[src/rtl/gin_id_cfg_ctrl_if.sv]
// Bundle of config-stream, readback, scan-chain and GIN pass-through signals
// seen by the GIN ID configuration controller.
interface gin_id_cfg_ctrl_if #(
    parameter int CFG_WORD_WIDTH = 16
);
    logic                      cfg_start;
    logic [CFG_WORD_WIDTH-1:0] cfg_word_in;
    logic                      cfg_word_valid;
    logic                      cfg_word_ready;
    logic [CFG_WORD_WIDTH-1:0] rd_word;
    logic                      rd_valid;
    logic                      cfg_busy;
    logic                      cfg_done;
    logic                      se_id;
    logic                      si_id;
    logic                      so_id;
    logic                      src_enable;
    logic                      src_ready;
    logic                      gin_enable_in;
    logic                      gin_ready_out;

    modport master (
        input  cfg_start, cfg_word_in, cfg_word_valid, so_id, src_enable, gin_ready_out,
        output cfg_word_ready, rd_word, rd_valid, cfg_busy, cfg_done, se_id, si_id,
               src_ready, gin_enable_in
    );

    modport slave (
        output cfg_start, cfg_word_in, cfg_word_valid, so_id, src_enable, gin_ready_out,
        input  cfg_word_ready, rd_word, rd_valid, cfg_busy, cfg_done, se_id, si_id,
               src_ready, gin_enable_in
    );
endinterface

[src/rtl/gin_id_cfg_ctrl.sv]
// GIN row/column ID scan-chain reload controller: drains GIN traffic, then shifts
// config words LSB-first into the chain while capturing the displaced bits.
module gin_id_cfg_ctrl #(
    parameter int CHAIN_LEN      = 1008,
    parameter int CFG_WORD_WIDTH = 16,
    parameter int CNT_WIDTH      = 10
) (
    input  logic                link_clk,
    input  logic                reset,
    gin_id_cfg_ctrl_if.master   bus,
    output logic [2:0]          dbg_state_o
);
    localparam int W     = CFG_WORD_WIDTH;
    localparam int IDX_W = $clog2(W + 1);
    localparam logic [CNT_WIDTH-1:0] CHAIN_LEN_C = CNT_WIDTH'(CHAIN_LEN);

    typedef enum logic [2:0] {
        ST_IDLE  = 3'd0,
        ST_DRAIN = 3'd1,
        ST_LOAD  = 3'd2,
        ST_SHIFT = 3'd3,
        ST_DONE  = 3'd4
    } state_e;

    state_e               state_q;
    logic [CNT_WIDTH-1:0] bit_cnt_q;
    logic [W-1:0]         shift_q;
    logic [W-1:0]         cap_q;
    logic [W-1:0]         rd_word_q;
    logic                 rd_valid_q;
    logic [IDX_W-1:0]     nb_q;
    logic [IDX_W-1:0]     idx_q;

    logic [CNT_WIDTH-1:0] remain_d;
    logic [CNT_WIDTH-1:0] bit_cnt_d;
    logic [IDX_W-1:0]     nb_d;
    logic [W-1:0]         cap_d;
    logic                 last_bit_d;

    // The last word of the chain may be partial; nb is fixed when the word is taken.
    always_comb begin
        remain_d   = CHAIN_LEN_C - bit_cnt_q;
        bit_cnt_d  = bit_cnt_q + CNT_WIDTH'(1);
        nb_d       = IDX_W'(W);
        if (int'(remain_d) < W) nb_d = IDX_W'(remain_d);
        cap_d      = cap_q | (W'(bus.so_id) << idx_q);
        last_bit_d = (idx_q == (nb_q - IDX_W'(1)));
    end

    always_ff @(posedge link_clk or posedge reset) begin
        if (reset) begin
            state_q    <= ST_IDLE;
            bit_cnt_q  <= '0;
            shift_q    <= '0;
            cap_q      <= '0;
            rd_word_q  <= '0;
            rd_valid_q <= 1'b0;
            nb_q       <= '0;
            idx_q      <= '0;
        end else begin
            rd_valid_q <= 1'b0;
            case (state_q)
                ST_IDLE: begin
                    if (bus.cfg_start) state_q <= ST_DRAIN;
                end
                ST_DRAIN: begin
                    if (bus.gin_ready_out) state_q <= ST_LOAD;
                end
                ST_LOAD: begin
                    if (bus.cfg_word_valid) begin
                        shift_q <= bus.cfg_word_in;
                        nb_q    <= nb_d;
                        idx_q   <= '0;
                        cap_q   <= '0;
                        state_q <= ST_SHIFT;
                    end
                end
                ST_SHIFT: begin
                    shift_q   <= shift_q >> 1;
                    cap_q     <= cap_d;
                    bit_cnt_q <= bit_cnt_d;
                    idx_q     <= idx_q + IDX_W'(1);
                    if (last_bit_d) begin
                        rd_word_q  <= cap_d;
                        rd_valid_q <= 1'b1;
                        state_q    <= (bit_cnt_d == CHAIN_LEN_C) ? ST_DONE : ST_LOAD;
                    end
                end
                ST_DONE: begin
                    bit_cnt_q <= '0;
                    state_q   <= ST_IDLE;
                end
                default: state_q <= ST_IDLE;
            endcase
        end
    end

    // Config stream: a word transfers on a cycle where cfg_word_valid && cfg_word_ready;
    // ready is high only in LOAD, so valid held outside LOAD never consumes a word.
    // Readback has no backpressure: rd_valid is a single-cycle pulse.
    assign bus.cfg_word_ready = (state_q == ST_LOAD);
    assign bus.se_id          = (state_q == ST_SHIFT);
    assign bus.si_id          = (state_q == ST_SHIFT) & shift_q[0];
    assign bus.cfg_busy       = (state_q != ST_IDLE);
    assign bus.cfg_done       = (state_q == ST_DONE);
    assign bus.rd_word        = rd_word_q;
    assign bus.rd_valid       = rd_valid_q;

    // Data traffic only flows while idle; everywhere else the source is held off.
    assign bus.gin_enable_in  = (state_q == ST_IDLE) & bus.src_enable;
    assign bus.src_ready      = (state_q == ST_IDLE) & bus.gin_ready_out;

    assign dbg_state_o        = state_q;
endmodule

[src/flat_wrapper.sv]
// flat-port wrapper written by rule: the top's interface ports become plain ports
module gin_id_cfg_ctrl_flat 
#(
    parameter int CHAIN_LEN      = 1008,
    parameter int CFG_WORD_WIDTH = 16,
    parameter int CNT_WIDTH      = 10
)
  (link_clk, reset, dbg_state_o, bus_cfg_start, bus_cfg_word_in, bus_cfg_word_valid, bus_so_id, bus_src_enable, bus_gin_ready_out, bus_cfg_word_ready, bus_rd_word, bus_rd_valid, bus_cfg_busy, bus_cfg_done, bus_se_id, bus_si_id, bus_src_ready, bus_gin_enable_in);
  gin_id_cfg_ctrl_if #(.CFG_WORD_WIDTH(CFG_WORD_WIDTH)) bus_i ();
  input  logic link_clk;
  input  logic reset;
  output logic [2:0] dbg_state_o;
  input wire logic [$bits(bus_i.cfg_start)-1:0] bus_cfg_start;
  input wire logic [$bits(bus_i.cfg_word_in)-1:0] bus_cfg_word_in;
  input wire logic [$bits(bus_i.cfg_word_valid)-1:0] bus_cfg_word_valid;
  input wire logic [$bits(bus_i.so_id)-1:0] bus_so_id;
  input wire logic [$bits(bus_i.src_enable)-1:0] bus_src_enable;
  input wire logic [$bits(bus_i.gin_ready_out)-1:0] bus_gin_ready_out;
  output wire logic [$bits(bus_i.cfg_word_ready)-1:0] bus_cfg_word_ready;
  output wire logic [$bits(bus_i.rd_word)-1:0] bus_rd_word;
  output wire logic [$bits(bus_i.rd_valid)-1:0] bus_rd_valid;
  output wire logic [$bits(bus_i.cfg_busy)-1:0] bus_cfg_busy;
  output wire logic [$bits(bus_i.cfg_done)-1:0] bus_cfg_done;
  output wire logic [$bits(bus_i.se_id)-1:0] bus_se_id;
  output wire logic [$bits(bus_i.si_id)-1:0] bus_si_id;
  output wire logic [$bits(bus_i.src_ready)-1:0] bus_src_ready;
  output wire logic [$bits(bus_i.gin_enable_in)-1:0] bus_gin_enable_in;
  assign bus_i.cfg_start = bus_cfg_start;
  assign bus_i.cfg_word_in = bus_cfg_word_in;
  assign bus_i.cfg_word_valid = bus_cfg_word_valid;
  assign bus_i.so_id = bus_so_id;
  assign bus_i.src_enable = bus_src_enable;
  assign bus_i.gin_ready_out = bus_gin_ready_out;
  assign bus_cfg_word_ready = bus_i.cfg_word_ready;
  assign bus_rd_word = bus_i.rd_word;
  assign bus_rd_valid = bus_i.rd_valid;
  assign bus_cfg_busy = bus_i.cfg_busy;
  assign bus_cfg_done = bus_i.cfg_done;
  assign bus_se_id = bus_i.se_id;
  assign bus_si_id = bus_i.si_id;
  assign bus_src_ready = bus_i.src_ready;
  assign bus_gin_enable_in = bus_i.gin_enable_in;
  gin_id_cfg_ctrl #(.CHAIN_LEN(CHAIN_LEN), .CFG_WORD_WIDTH(CFG_WORD_WIDTH), .CNT_WIDTH(CNT_WIDTH)) u_core (.link_clk(link_clk), .reset(reset), .bus(bus_i), .dbg_state_o(dbg_state_o));
endmodule
[config.mk]
export PLATFORM = asap7
export DESIGN_NAME = gin_id_cfg_ctrl_flat
export DESIGN_NICKNAME = d
export VERILOG_FILES = /design/src/rtl/gin_id_cfg_ctrl_if.sv /design/src/rtl/gin_id_cfg_ctrl.sv /design/src/flat_wrapper.sv
export SDC_FILE = /design/constraint.sdc
export NUM_CORES = 1
export LEC_CHECK = 0
export BUFFER_PORTS_ARGS = -buffer_cell BUFx2_ASAP7_75t_R
export CORE_UTILIZATION = 55
export CORNER = TC
export DETAILED_ROUTE_END_ITERATION = 7
export MAX_ROUTING_LAYER = M5
export PLACE_DENSITY = 0.81
export SLEW_MARGIN = 30
export SYNTH_ARGS = -nofsm -noshare
export SYNTH_HDL_FRONTEND = slang
export SYNTH_SLANG_ARGS = --single-unit
[constraint.sdc]
# times in ps, capacitances in fF
create_clock -name link_clk -period 314 [get_ports link_clk]
set_input_delay 31.4 -clock link_clk [delete_from_list [all_inputs] [get_ports link_clk]]
set_output_delay 31.4 -clock link_clk [all_outputs]
set_load 1 [all_outputs]
==> results.py, run 1 <==
metrics = {
    "place": {
        "placement.io_buffers": 49,
        "place.detailed.instances": 567,
        "post-dp-hpwl_um": 699,
        "routabilityCongestion": 0.599,
    },
    "clock_network": {
        "cts_buffers": 9,
        "cts.reportedPaths.clkPinSlew_ps": 38,
        "worstSkewPairLatency_ps": 64,
        "cts-root-to-sink-buffers": 2,
        "cts.root.buffer_cell": "BUFx2_ASAP7_75t_R",
        "clock_tree_from_tritoncts": "done",
        "htreeDepth": 3,
        "clock_sink_count": 72,
    },
    "synth": {
        "mappedNetlistArea_um2": 56.7,
        "yosysTopAreaCell": "DFFASRHQNx1_ASAP7_75t_R",
        "synth-main-ff-cell": "DFFASRHQNx1_ASAP7_75t_R",
        "synth.ff_latch_count": 72,
        "synthDominantCellAreaShare_pct": 48.1,
        "postSynthAreaPerCell_um2": 0.149,
        "synth.distinct_cells": 32,
        "postSynth.asyncResetShare_pct": 100,
        "synth.area.top_cells": "DFFASRHQNx1_ASAP7_75t_R, OAI21x1_ASAP7_75t_R, OA21x2_ASAP7_75t_R",
        "synth_warnings": 1,
        "yosysSeqAreaShare_pct": 48.1,
        "synthesis.instances": 381,
    },
    "global_routing": {
        "overflow_after_grt": 0,
        "grt_max_degree": 73,
        "grt_first_pass_wirelength_mm": 1.63,
        "via_count_of_the_first_global_routing_pass": 3598,
        "gr-usage-all-layers_pct": 10.7,
    },
    "floorplanning": {
        "fp.dieH_um": 12.2,
        "floorplan.io_pins": 50,
        "floorplan.die.width_um": 12.2,
        "std_cell_rows": 37,
        "start_util_pct": 56.2,
        "design.core.area_um2": 101,
        "die_area_um2": 148,
    },
    "final_layout": {
        "final_cells": 598,
        "postLayoutCoreUtil_pct": 67.4,
        "drive_above_1_share_pct": 36.8,
        "diodes": 0,
        "design.final.nets": 542,
        "area_growth_pct": 19.9,
        "mostFrequentLayoutCells": "DFFASRHQNx1_ASAP7_75t_R, TIEHIx1_ASAP7_75t_R, BUFx2_ASAP7_75t_R",
    },
    "min_path": {
        "hp-class": "input port to register",
    },
    "setup_path": {
        "worst-path-max-fanout": 17,
        "critical_path_buf_inv_count": 3,
        "critPathArrivalTime_ps": 269,
        "criticalPathCategory": "register to primary output",
        "critPathLaunchType": "register",
        "critPathCaptureType": "primary output",
        "critical-path-slowest-cell": "DFFASRHQNx1_ASAP7_75t_R",
        "required_ps": 283,
        "timing.critical_path.max_delay_family": "flip-flops",
        "crit_path_max_incr_delay_ps": 76,
        "critical_path.cell_chain": "INVx4 > OR3x2 > BUFx10 > NOR2x1 > BUFx2",
    },
    "drt": {
        "drt-wirelength-per-cell_um": 1.63,
        "vias": 3801,
        "postRouteAntennaNets": 0,
        "drt-pass1-iter-count": 4,
        "avgViaCountPerCell": 6.36,
        "detail_route.drc_violations": 0,
        "drtIter0Drc": 108,
        "route.final.wire_length_um": 975,
    },
    "timing": {
        "worst_slew_pin_slew_ps": 106,
        "timing.hold.ws_ps": 2.23,
        "fin_crit_ps": 301,
        "report.final.setup_viol": 0,
        "hold_viol": 0,
        "setup_total_negative_slack_ps": 0,
        "period_share_pct": 95.7,
        "grt_setup_unrepaired": "no",
        "max_freq_ghz": 3.33,
        "drv_slew": 0,
        "maxSlewHeadroom_pct": 66.7,
        "final.setup_skew_ps": 6.43,
    },
    "pwr": {
        "vdd.ir_drop.worst_v": 0.00642,
        "static-leakage-power_nw": 49.0,
        "power-per-cell-area_nw_per_um2": 18000,
    },
    "run_status": {
        "outcome": "finished, final reports clean",
    },
    "job": {
        "cap_viol_max_count": 0,
    },
}
## layer usage
metal,vias up,routed length (µm),global-route usage (%)
M5,0,23,2.58
M3,186,504,17.1
M2,2104,363,18.5
M6,0,0,-
M4,29,84,1.93
M7,-,0,-
M1,1482,-,-
## worst paths after layout
check / from / end / slack (ps) / depth (start not counted)
max in group asynchronous: reset / u_core.dbg_state_o[2] / 246 / 5
worst min register to register: u_core.shift_q[7] / u_core.shift_q[7] / 54 / 1
worst max register to register: u_core.nb_q[1] / u_core.bus.rd_word[3] / 14 / 6
worst min-delay path: bus_cfg_word_in[7] / u_core.shift_q[7] / 2 / 4
min in group asynchronous: reset / u_core.cap_q[14] / 17 / 5
worst max-delay path: u_core.dbg_state_o[2] / bus_si_id / 13 / 5
## area by class of cell
cell class              count  area [µm²]
multi-input cells         240        25.1
clock inverters             4       0.321
fillers                   528        32.9
inverters                  41        1.95
flip-flops and latches     72        27.3
clock buffers              12        1.18
well taps                  74        2.16
tie cells                  72        3.15
repair buffers             83        6.82
## synthesized netlist by cell type (2+ instances only)
library cell,count
AND2x2_ASAP7_75t_R,5
AND3x1_ASAP7_75t_R,12
AND4x1_ASAP7_75t_R,2
AO21x1_ASAP7_75t_R,16
AOI21x1_ASAP7_75t_R,15
BUFx2_ASAP7_75t_R,14
BUFx3_ASAP7_75t_R,9
BUFx6f_ASAP7_75t_R,4
DFFASRHQNx1_ASAP7_75t_R,72
INVx1_ASAP7_75t_R,37
INVx2_ASAP7_75t_R,2
INVx4_ASAP7_75t_R,2
NAND2x1_ASAP7_75t_R,29
NOR2x1_ASAP7_75t_R,11
OA211x2_ASAP7_75t_R,18
OA21x2_ASAP7_75t_R,30
OAI21x1_ASAP7_75t_R,33
OAI22x1_ASAP7_75t_R,6
OR2x2_ASAP7_75t_R,23
OR3x1_ASAP7_75t_R,20
OR4x1_ASAP7_75t_R,2
XNOR2x2_ASAP7_75t_R,6
XOR2x2_ASAP7_75t_R,4
## power by group
group	internal, mW	leakage [nW]	switching [mW]	total (mW)
clock	0.0661	1.69	0.0965	0.163
combinational	0.293	35.4	0.288	0.581
sequential	0.398	11.9	0.0785	0.477
total	0.757	49.0	0.463	1.22
## per-stage QoR
stage / power, mW / instance area, µm² / setup slack [ps]
2_1_floorplan: 0.964 / 59.8 / 28.2
5_1_grt: 1.27 / 67.9 / 0.840
3_3_place_gp: 1.04 / 65.1 / 24.3
6_report: 1.22 / 67.9 / 13.4
3_5_place_dp: 1.06 / 65.1 / 20.6
4_1_cts: 1.22 / 67.1 / 4.82
## worst register-to-register path: stages, from the launching register on
cell and delay (ps):
DFFASRHQNx1_ASAP7_75t_R 86, AND4x1_ASAP7_75t_R 42, XNOR2x2_ASAP7_75t_R 37, NAND2x1_ASAP7_75t_R 15, AO211x2_ASAP7_75t_R 49, OR2x2_ASAP7_75t_R 33, OA21x2_ASAP7_75t_R 21
## registers in the layout (all words and copies together), names as in the netlist
signal,flops
u_core.shift_q,16
u_core.nb_q,5
u_core.idx_q,5
u_core.bit_cnt_q,10
u_core.bus.rd_word,16
u_core.bus.rd_valid,1
u_core.cap_q,16
u_core.dbg_state_o,3
## cell families after synthesis
kind of cell	Yosys count	synth area share, %
xor+xnor	10	2.83
flops	72	48.1
simple gates	106	16.6
compound gates	124	24.7
buf+inv	68	7.59
other cells	1	0.0772
## timing repair
item | 4_1_cts | 5_1_grt
resized for setup | 5 | 3
pin swaps | 0 | 0
hold endpoints to repair | 75 | 11
hold buffers | 4 | 6
setup endpoints to repair | 2 | 2
cloned | 0 | 1
setup buffers | 2 | 2
Power figures use the tool's default switching activity.
==> run 2: changes to the inputs <==
--- a/config.mk
+++ b/config.mk
@@ -11,6 +11,7 @@
 export DETAILED_ROUTE_END_ITERATION = 7
 export MAX_ROUTING_LAYER = M5
 export PLACE_DENSITY = 0.81
+export REMOVE_ABC_BUFFERS = 1
 export SLEW_MARGIN = 30
 export SYNTH_ARGS = -nofsm -noshare
 export SYNTH_HDL_FRONTEND = slang
==> run 2 against run 1 <==
Net effect: count of clock-buffer cells in the layout rose by 2; cell count grew 0.17%; via count is 2.2% higher; first-iteration DRC count fell by 8.3%; core utilization increased by 0.14 points; sequential power about the same.
==> results.py, run 2 (synthesis results as in run 1) <==
metrics = {
    "timing": {
        "period_share_pct": 98.5,
        "report.final.setup_viol": 0,
        "final.setup.worst_slack_ps": 4.72,
        "drv_slew": 0,
        "max_freq_ghz": 3.23,
        "hold_viol": 0,
        "fin_crit_ps": 309,
        "worst_slew_pin_slew_ps": 133,
        "grt_setup_unrepaired": "yes",
        "timing.hold.ws_ps": 4.62,
        "final.setup_skew_ps": 6.54,
        "setup_total_negative_slack_ps": 0,
        "maxSlewHeadroom_pct": 58.4,
    },
    "floorplanning": {
        "start_util_pct": 56.2,
        "floorplan.die.width_um": 12.2,
        "design.core.area_um2": 101,
        "std_cell_rows": 37,
        "die_area_um2": 148,
        "floorplan.io_pins": 50,
        "fp.dieH_um": 12.2,
    },
    "place": {
        "placement.io_buffers": 49,
        "dpl_worst_slack_ps": 16.2,
        "post-dp-hpwl_um": 689,
        "place.detailed.instances": 565,
        "routabilityCongestion": 0.572,
    },
    "final_layout": {
        "area.sequential_um2": 27.3,
        "drive_above_1_share_pct": 37.1,
        "design.final.nets": 544,
        "layout_commonest_cell": "BUFx2_ASAP7_75t_R",
        "mostFrequentLayoutCells": "BUFx2_ASAP7_75t_R, DFFASRHQNx1_ASAP7_75t_R, TIEHIx1_ASAP7_75t_R",
        "multi_input_area_um2": 25.1,
        "nFillCells": 511,
        "area_growth_pct": 20.1,
        "diodes": 0,
        "final_cells": 599,
    },
    "drt": {
        "route.final.wire_length_um": 943,
        "drtIter0Drc": 99,
        "routedLengthm2_um": 365,
        "drt-wirelength-per-cell_um": 1.57,
        "postRouteAntennaNets": 0,
        "avgViaCountPerCell": 6.49,
        "wl_m3_um": 471,
        "vias": 3886,
        "detail_route.drc_violations": 0,
        "detailroute.wirelength.m4_um": 83,
        "drt-pass1-iter-count": 3,
    },
    "pwr": {
        "switching_power_mw": 0.452,
        "p_clk_share_pct": 14.2,
        "static-leakage-power_nw": 48.8,
        "vdd.ir_drop.worst_v": 0.00618,
        "intPower_mw": 0.773,
        "power-per-cell-area_nw_per_um2": 18000,
        "power.share.switching_pct": 36.9,
        "share_comb_of_total_power_pct": 46.8,
        "report.power.total_mw": 1.22,
        "power_frac_seq_pct": 39.0,
    },
    "setup_path": {
        "critical_path.cell_chain": "INVx4 > OR3x2 > BUFx12f > NOR2x2 > BUFx3",
        "worst-path-max-fanout": 31,
        "critPathCaptureType": "primary output",
        "regToRegStartpoint": "u_core.nb_q[1]",
        "worstSetupStartpoint": "u_core.dbg_state_o[2]",
        "critical_path_buf_inv_count": 3,
        "critical-path-slowest-cell": "DFFASRHQNx1_ASAP7_75t_R",
        "criticalPathCategory": "register to primary output",
        "critPathArrivalTime_ps": 278,
        "crit_path_max_incr_delay_ps": 76,
        "timing.critical_path.max_delay_family": "flip-flops",
        "required_ps": 283,
        "critPathLaunchType": "register",
    },
    "clock_network": {
        "cts.reportedPaths.clkPinSlew_ps": 36,
        "clock_sink_count": 72,
        "worstSkewPairLatency_ps": 65,
        "clock_tree_from_tritoncts": "done",
        "cts-root-to-sink-buffers": 2,
        "cts_buffers": 9,
        "cts.root.buffer_cell": "BUFx2_ASAP7_75t_R",
        "htreeDepth": 3,
    },
    "global_routing": {
        "via_count_of_the_first_global_routing_pass": 3594,
        "overflow_after_grt": 0,
        "grt_max_degree": 44,
        "gr-usage-all-layers_pct": 10.7,
        "grt_first_pass_wirelength_mm": 1.62,
    },
    "job": {
        "cap_viol_max_count": 0,
    },
    "run_status": {
        "outcome": "finished, final reports clean",
    },
    "min_path": {
        "hp-class": "input port to register",
        "min-delay-start": "bus_cfg_word_in[10]",
    },
}
## run 2: cell types whose count changed in the layout (fill, tap and decap cells not counted), sizes merged
cell and delta:
INV -3, BUF +4
## run 2: cell type report
type | count | area share, %
Sequential cell | 72 | 40.1
Timing Repair Buffer | 85 | 10.1
Tie cell | 72 | 4.63
Clock buffer | 14 | 2.23
Tap cell | 74 | 3.17
Clock inverter | 1 | 0.107
Multi-Input combinational cell | 240 | 36.9
Inverter | 41 | 2.83
## run 2: worst reg2reg max path: stages, from the launching register on
cell and delay (ps):
DFFASRHQNx1_ASAP7_75t_R 87, AND4x1_ASAP7_75t_R 41, XNOR2x2_ASAP7_75t_R 37, NAND2x1_ASAP7_75t_R 16, AO211x2_ASAP7_75t_R 50, OR2x2_ASAP7_75t_R 37, OA21x2_ASAP7_75t_R 22
## run 2: power by group through the flow
stage	registers (mW)	logic [mW]	clock network, mW
after floorplan	0.496	0.436	0
after global placement	0.484	0.557	0
after detailed placement	0.487	0.565	0
after CTS	0.478	0.568	0.175
after global routing	0.486	0.604	0.185
final	0.478	0.573	0.174
## run 2: worst paths after layout
path	cells past startpoint	endpoint	slack, ps
min in group asynchronous	3	u_core.dbg_state_o[2]	8
max in group asynchronous	4	u_core.bus.rd_word[10]	195
setup / recovery	5	bus_si_id	5
hold reg to reg	1	u_core.shift_q[2]	55
hold / removal	4	u_core.shift_q[10]	5
setup reg to reg	6	u_core.bus.rd_word[0]	8
## run 2: per-stage QoR
step	util [%]	cell area, µm²
global route	67.5	68.1
detailed placement	64.3	64.9
finish	67.5	68.1
CTS	66.2	66.8
global placement	64.3	64.9
floorplan	-	57.4
## run 2: layer usage
layer | GRT usage, % | part of all wire, % | vias to the layer above
M1 | - | - | 1485
M2 | 19.1 | 39 | 2179
M3 | 15.8 | 50 | 199
M4 | 2.34 | 8.8 | 23
M5 | 3.20 | 2.4 | 0
M6 | - | 0 | 0
M7 | - | 0 | -
## run 2: timing repair
action,in CTS,in global routing
hold buffers,2,14
endpoints found under the setup margin,2,3
pin swaps,0,1
gates resized for setup,2,3
hold endpoints to repair,30,14
setup buffers,1,2
==> run 3: changes to the inputs <==
--- a/config.mk
+++ b/config.mk
@@ -5,12 +5,12 @@
 export SDC_FILE = /design/constraint.sdc
 export NUM_CORES = 1
 export LEC_CHECK = 0
-export BUFFER_PORTS_ARGS = -buffer_cell BUFx2_ASAP7_75t_R
+export CORE_MARGIN = 2
 export CORE_UTILIZATION = 55
 export CORNER = TC
 export DETAILED_ROUTE_END_ITERATION = 7
-export MAX_ROUTING_LAYER = M5
-export PLACE_DENSITY = 0.81
+export DONT_BUFFER_PORTS = 1
+export PLACE_DENSITY = 0.77
 export REMOVE_ABC_BUFFERS = 1
 export SLEW_MARGIN = 30
 export SYNTH_ARGS = -nofsm -noshare
==> run 3 against run 2 <==
Net effect: sequential power about the same; die area up 36%; cell count down 3.7%; highest routed layer unchanged; hold slack better by 1.1 ps; combinational power down 5.1%.
==> results.py, run 3 (synthesis results as in run 1) <==
metrics = {
    "clock_network": {
        "cts.reportedPaths.clkPinSlew_ps": 38,
        "worstSkewPairLatency_ps": 66,
        "cts-root-to-sink-buffers": 2,
        "clock_sink_count": 72,
        "htreeDepth": 3,
        "clock_tree_from_tritoncts": "done",
        "cts.root.buffer_cell": "BUFx2_ASAP7_75t_R",
        "cts_buffers": 9,
    },
    "place": {
        "place.detailed.instances": 520,
        "placed_cell_area_um2": 61.6,
        "placement.io_buffers": 0,
        "routabilityCongestion": 0.557,
        "dpl_worst_slack_ps": 21.0,
        "post-dp-hpwl_um": 737,
    },
    "drt": {
        "drt-pass1-iter-count": 4,
        "avgViaCountPerCell": 6.66,
        "detail_route.drc_violations": 0,
        "drtIter0Drc": 104,
        "postRouteAntennaNets": 0,
        "route.final.wire_length_mm": 1.03,
        "vias": 3840,
        "drt-wirelength-per-cell_um": 1.79,
    },
    "setup_path": {
        "critPathLaunchType": "register",
        "worst-path-max-fanout": 17,
        "crit_path_max_incr_delay_ps": 79,
        "criticalPathCategory": "register to register",
        "critical-path-slowest-cell": "DFFASRHQNx1_ASAP7_75t_R",
        "critical_path.cell_chain": "XOR2x2 > OR3x1 > AO21x1 > AO211x2 > INVx4 > OA21x2",
        "critPathArrivalTime_ps": 349,
        "required_ps": 362,
        "critPathCaptureType": "register",
    },
    "pwr": {
        "report.power.total_mw": 1.20,
        "static-leakage-power_nw": 47.7,
        "vdd.ir_drop.worst_v": 0.00691,
        "power-per-cell-area_nw_per_um2": 18100,
    },
    "timing": {
        "worst_slew_pin_slew_ps": 146,
        "maxSlewHeadroom_pct": 54.4,
        "drv_slew": 0,
        "fin_crit_ps": 301,
        "final.setup_skew_ps": 6.66,
        "period_share_pct": 95.8,
        "report.final.setup_viol": 0,
        "hold_viol": 0,
        "max_freq_ghz": 3.32,
        "final.setup.worst_slack_ps": 13.2,
        "grt_setup_unrepaired": "no",
    },
    "final_layout": {
        "design.final.nets": 521,
        "mostFrequentLayoutCells": "DFFASRHQNx1_ASAP7_75t_R, TIEHIx1_ASAP7_75t_R, BUFx2_ASAP7_75t_R",
        "drive_above_1_share_pct": 34.2,
        "postLayoutCoreUtil_pct": 65.8,
        "area_growth_pct": 17.1,
        "nFillCells": 502,
        "diodes": 0,
        "post-route-cell-area_um2": 66.4,
        "final_cells": 577,
    },
    "floorplanning": {
        "fp.dieH_um": 14.2,
        "start_util_pct": 56.2,
        "floorplan.io_pins": 50,
        "design.core.area_um2": 101,
        "floorplan.die.width_um": 14.2,
        "die_area_um2": 200,
        "std_cell_rows": 37,
    },
    "job": {
        "cap_viol_max_count": 0,
    },
    "global_routing": {
        "gr-usage-all-layers_pct": 6.42,
        "grt_max_degree": 33,
        "via_count_of_the_first_global_routing_pass": 3512,
        "grt_first_pass_wirelength_mm": 1.68,
        "overflow_after_grt": 0,
    },
    "min_path": {
        "hp-class": "input port to asynchronous set/reset pin",
    },
    "run_status": {
        "outcome": "finished, final reports clean",
    },
}
run 3: changes by cell type in the layout (fill, tap and decap cells not counted), sizes merged:
cell  previous run  this run
BUF             99        74
INV             42        45
run 3: critical path, delay by kind of cell, from the launching register on:
kind            cells  cell delay, ps
simple gates        1              30
flops               1              79
buf+inv             1              29
xor+xnor            1              40
compound gates      3             100
run 3: repair_timing:
| item | 4_1_cts | 5_1_grt |
|---|---|---|
| pin swaps | 0 | 1 |
| endpoints found under the hold margin | 50 | 3 |
| setup buffers | 1 | 4 |
| resized for setup | 2 | 1 |
| hold buffers | 33 | 3 |
| setup endpoints to repair | 2 | 1 |
run 3: area by class of cell:
| class | count | area (µm²) | area share, % |
|---|---|---|---|
| clock buffers | 12 | 1.27 | 1.91 |
| clock inverters | 4 | 0.394 | 0.593 |
| inverters | 41 | 1.94 | 2.92 |
| multi-input cells | 240 | 25.1 | 37.7 |
| flip-flops and latches | 72 | 27.3 | 41.1 |
| well taps | 74 | 2.16 | 3.25 |
| tie cells | 72 | 3.15 | 4.74 |
| repair buffers | 62 | 5.13 | 7.73 |
run 3: per-stage QoR:
step           setup TNS, ps  hold WS (ps)
2_1_floorplan          -7000          50.4
6_report                   0          5.74
3_5_place_dp               0          50.1
4_1_cts                    0         0.236
3_3_place_gp               0          50.2
5_1_grt                    0          1.90
run 3: power breakdown:
part / leakage [nW] / internal [mW] / switching, mW
sequential: 11.9 / 0.398 / 0.0788
combinational: 33.8 / 0.266 / 0.278
clock: 2.02 / 0.0759 / 0.102
total: 47.7 / 0.740 / 0.459
run 3: path summary, 6_finish.rpt:
kind	from	to	slack, ps	depth (start not counted)
worst max-delay path	u_core.nb_q[2]	u_core.bus.rd_word[8]	13	6
worst min-delay path	reset	u_core.bus.rd_word[5]	6	4
worst max register to register	u_core.nb_q[2]	u_core.bus.rd_word[8]	13	6
worst min register to register	u_core.shift_q[10]	u_core.shift_q[10]	54	1
max in group asynchronous	reset	u_core.bus.rd_word[2]	238	4
min in group link_clk	bus_gin_ready_out	u_core.dbg_state_o[0]	9	4
run 3: metal layers:
metal	global-route usage, %	vias to the layer above	wire length [µm]
M2	13.9	2153	370
M3	12.9	212	524
M6	0	0	0
M5	2.33	0	30
M4	2.33	35	105
M1	-	1440	-
M7	0	-	0
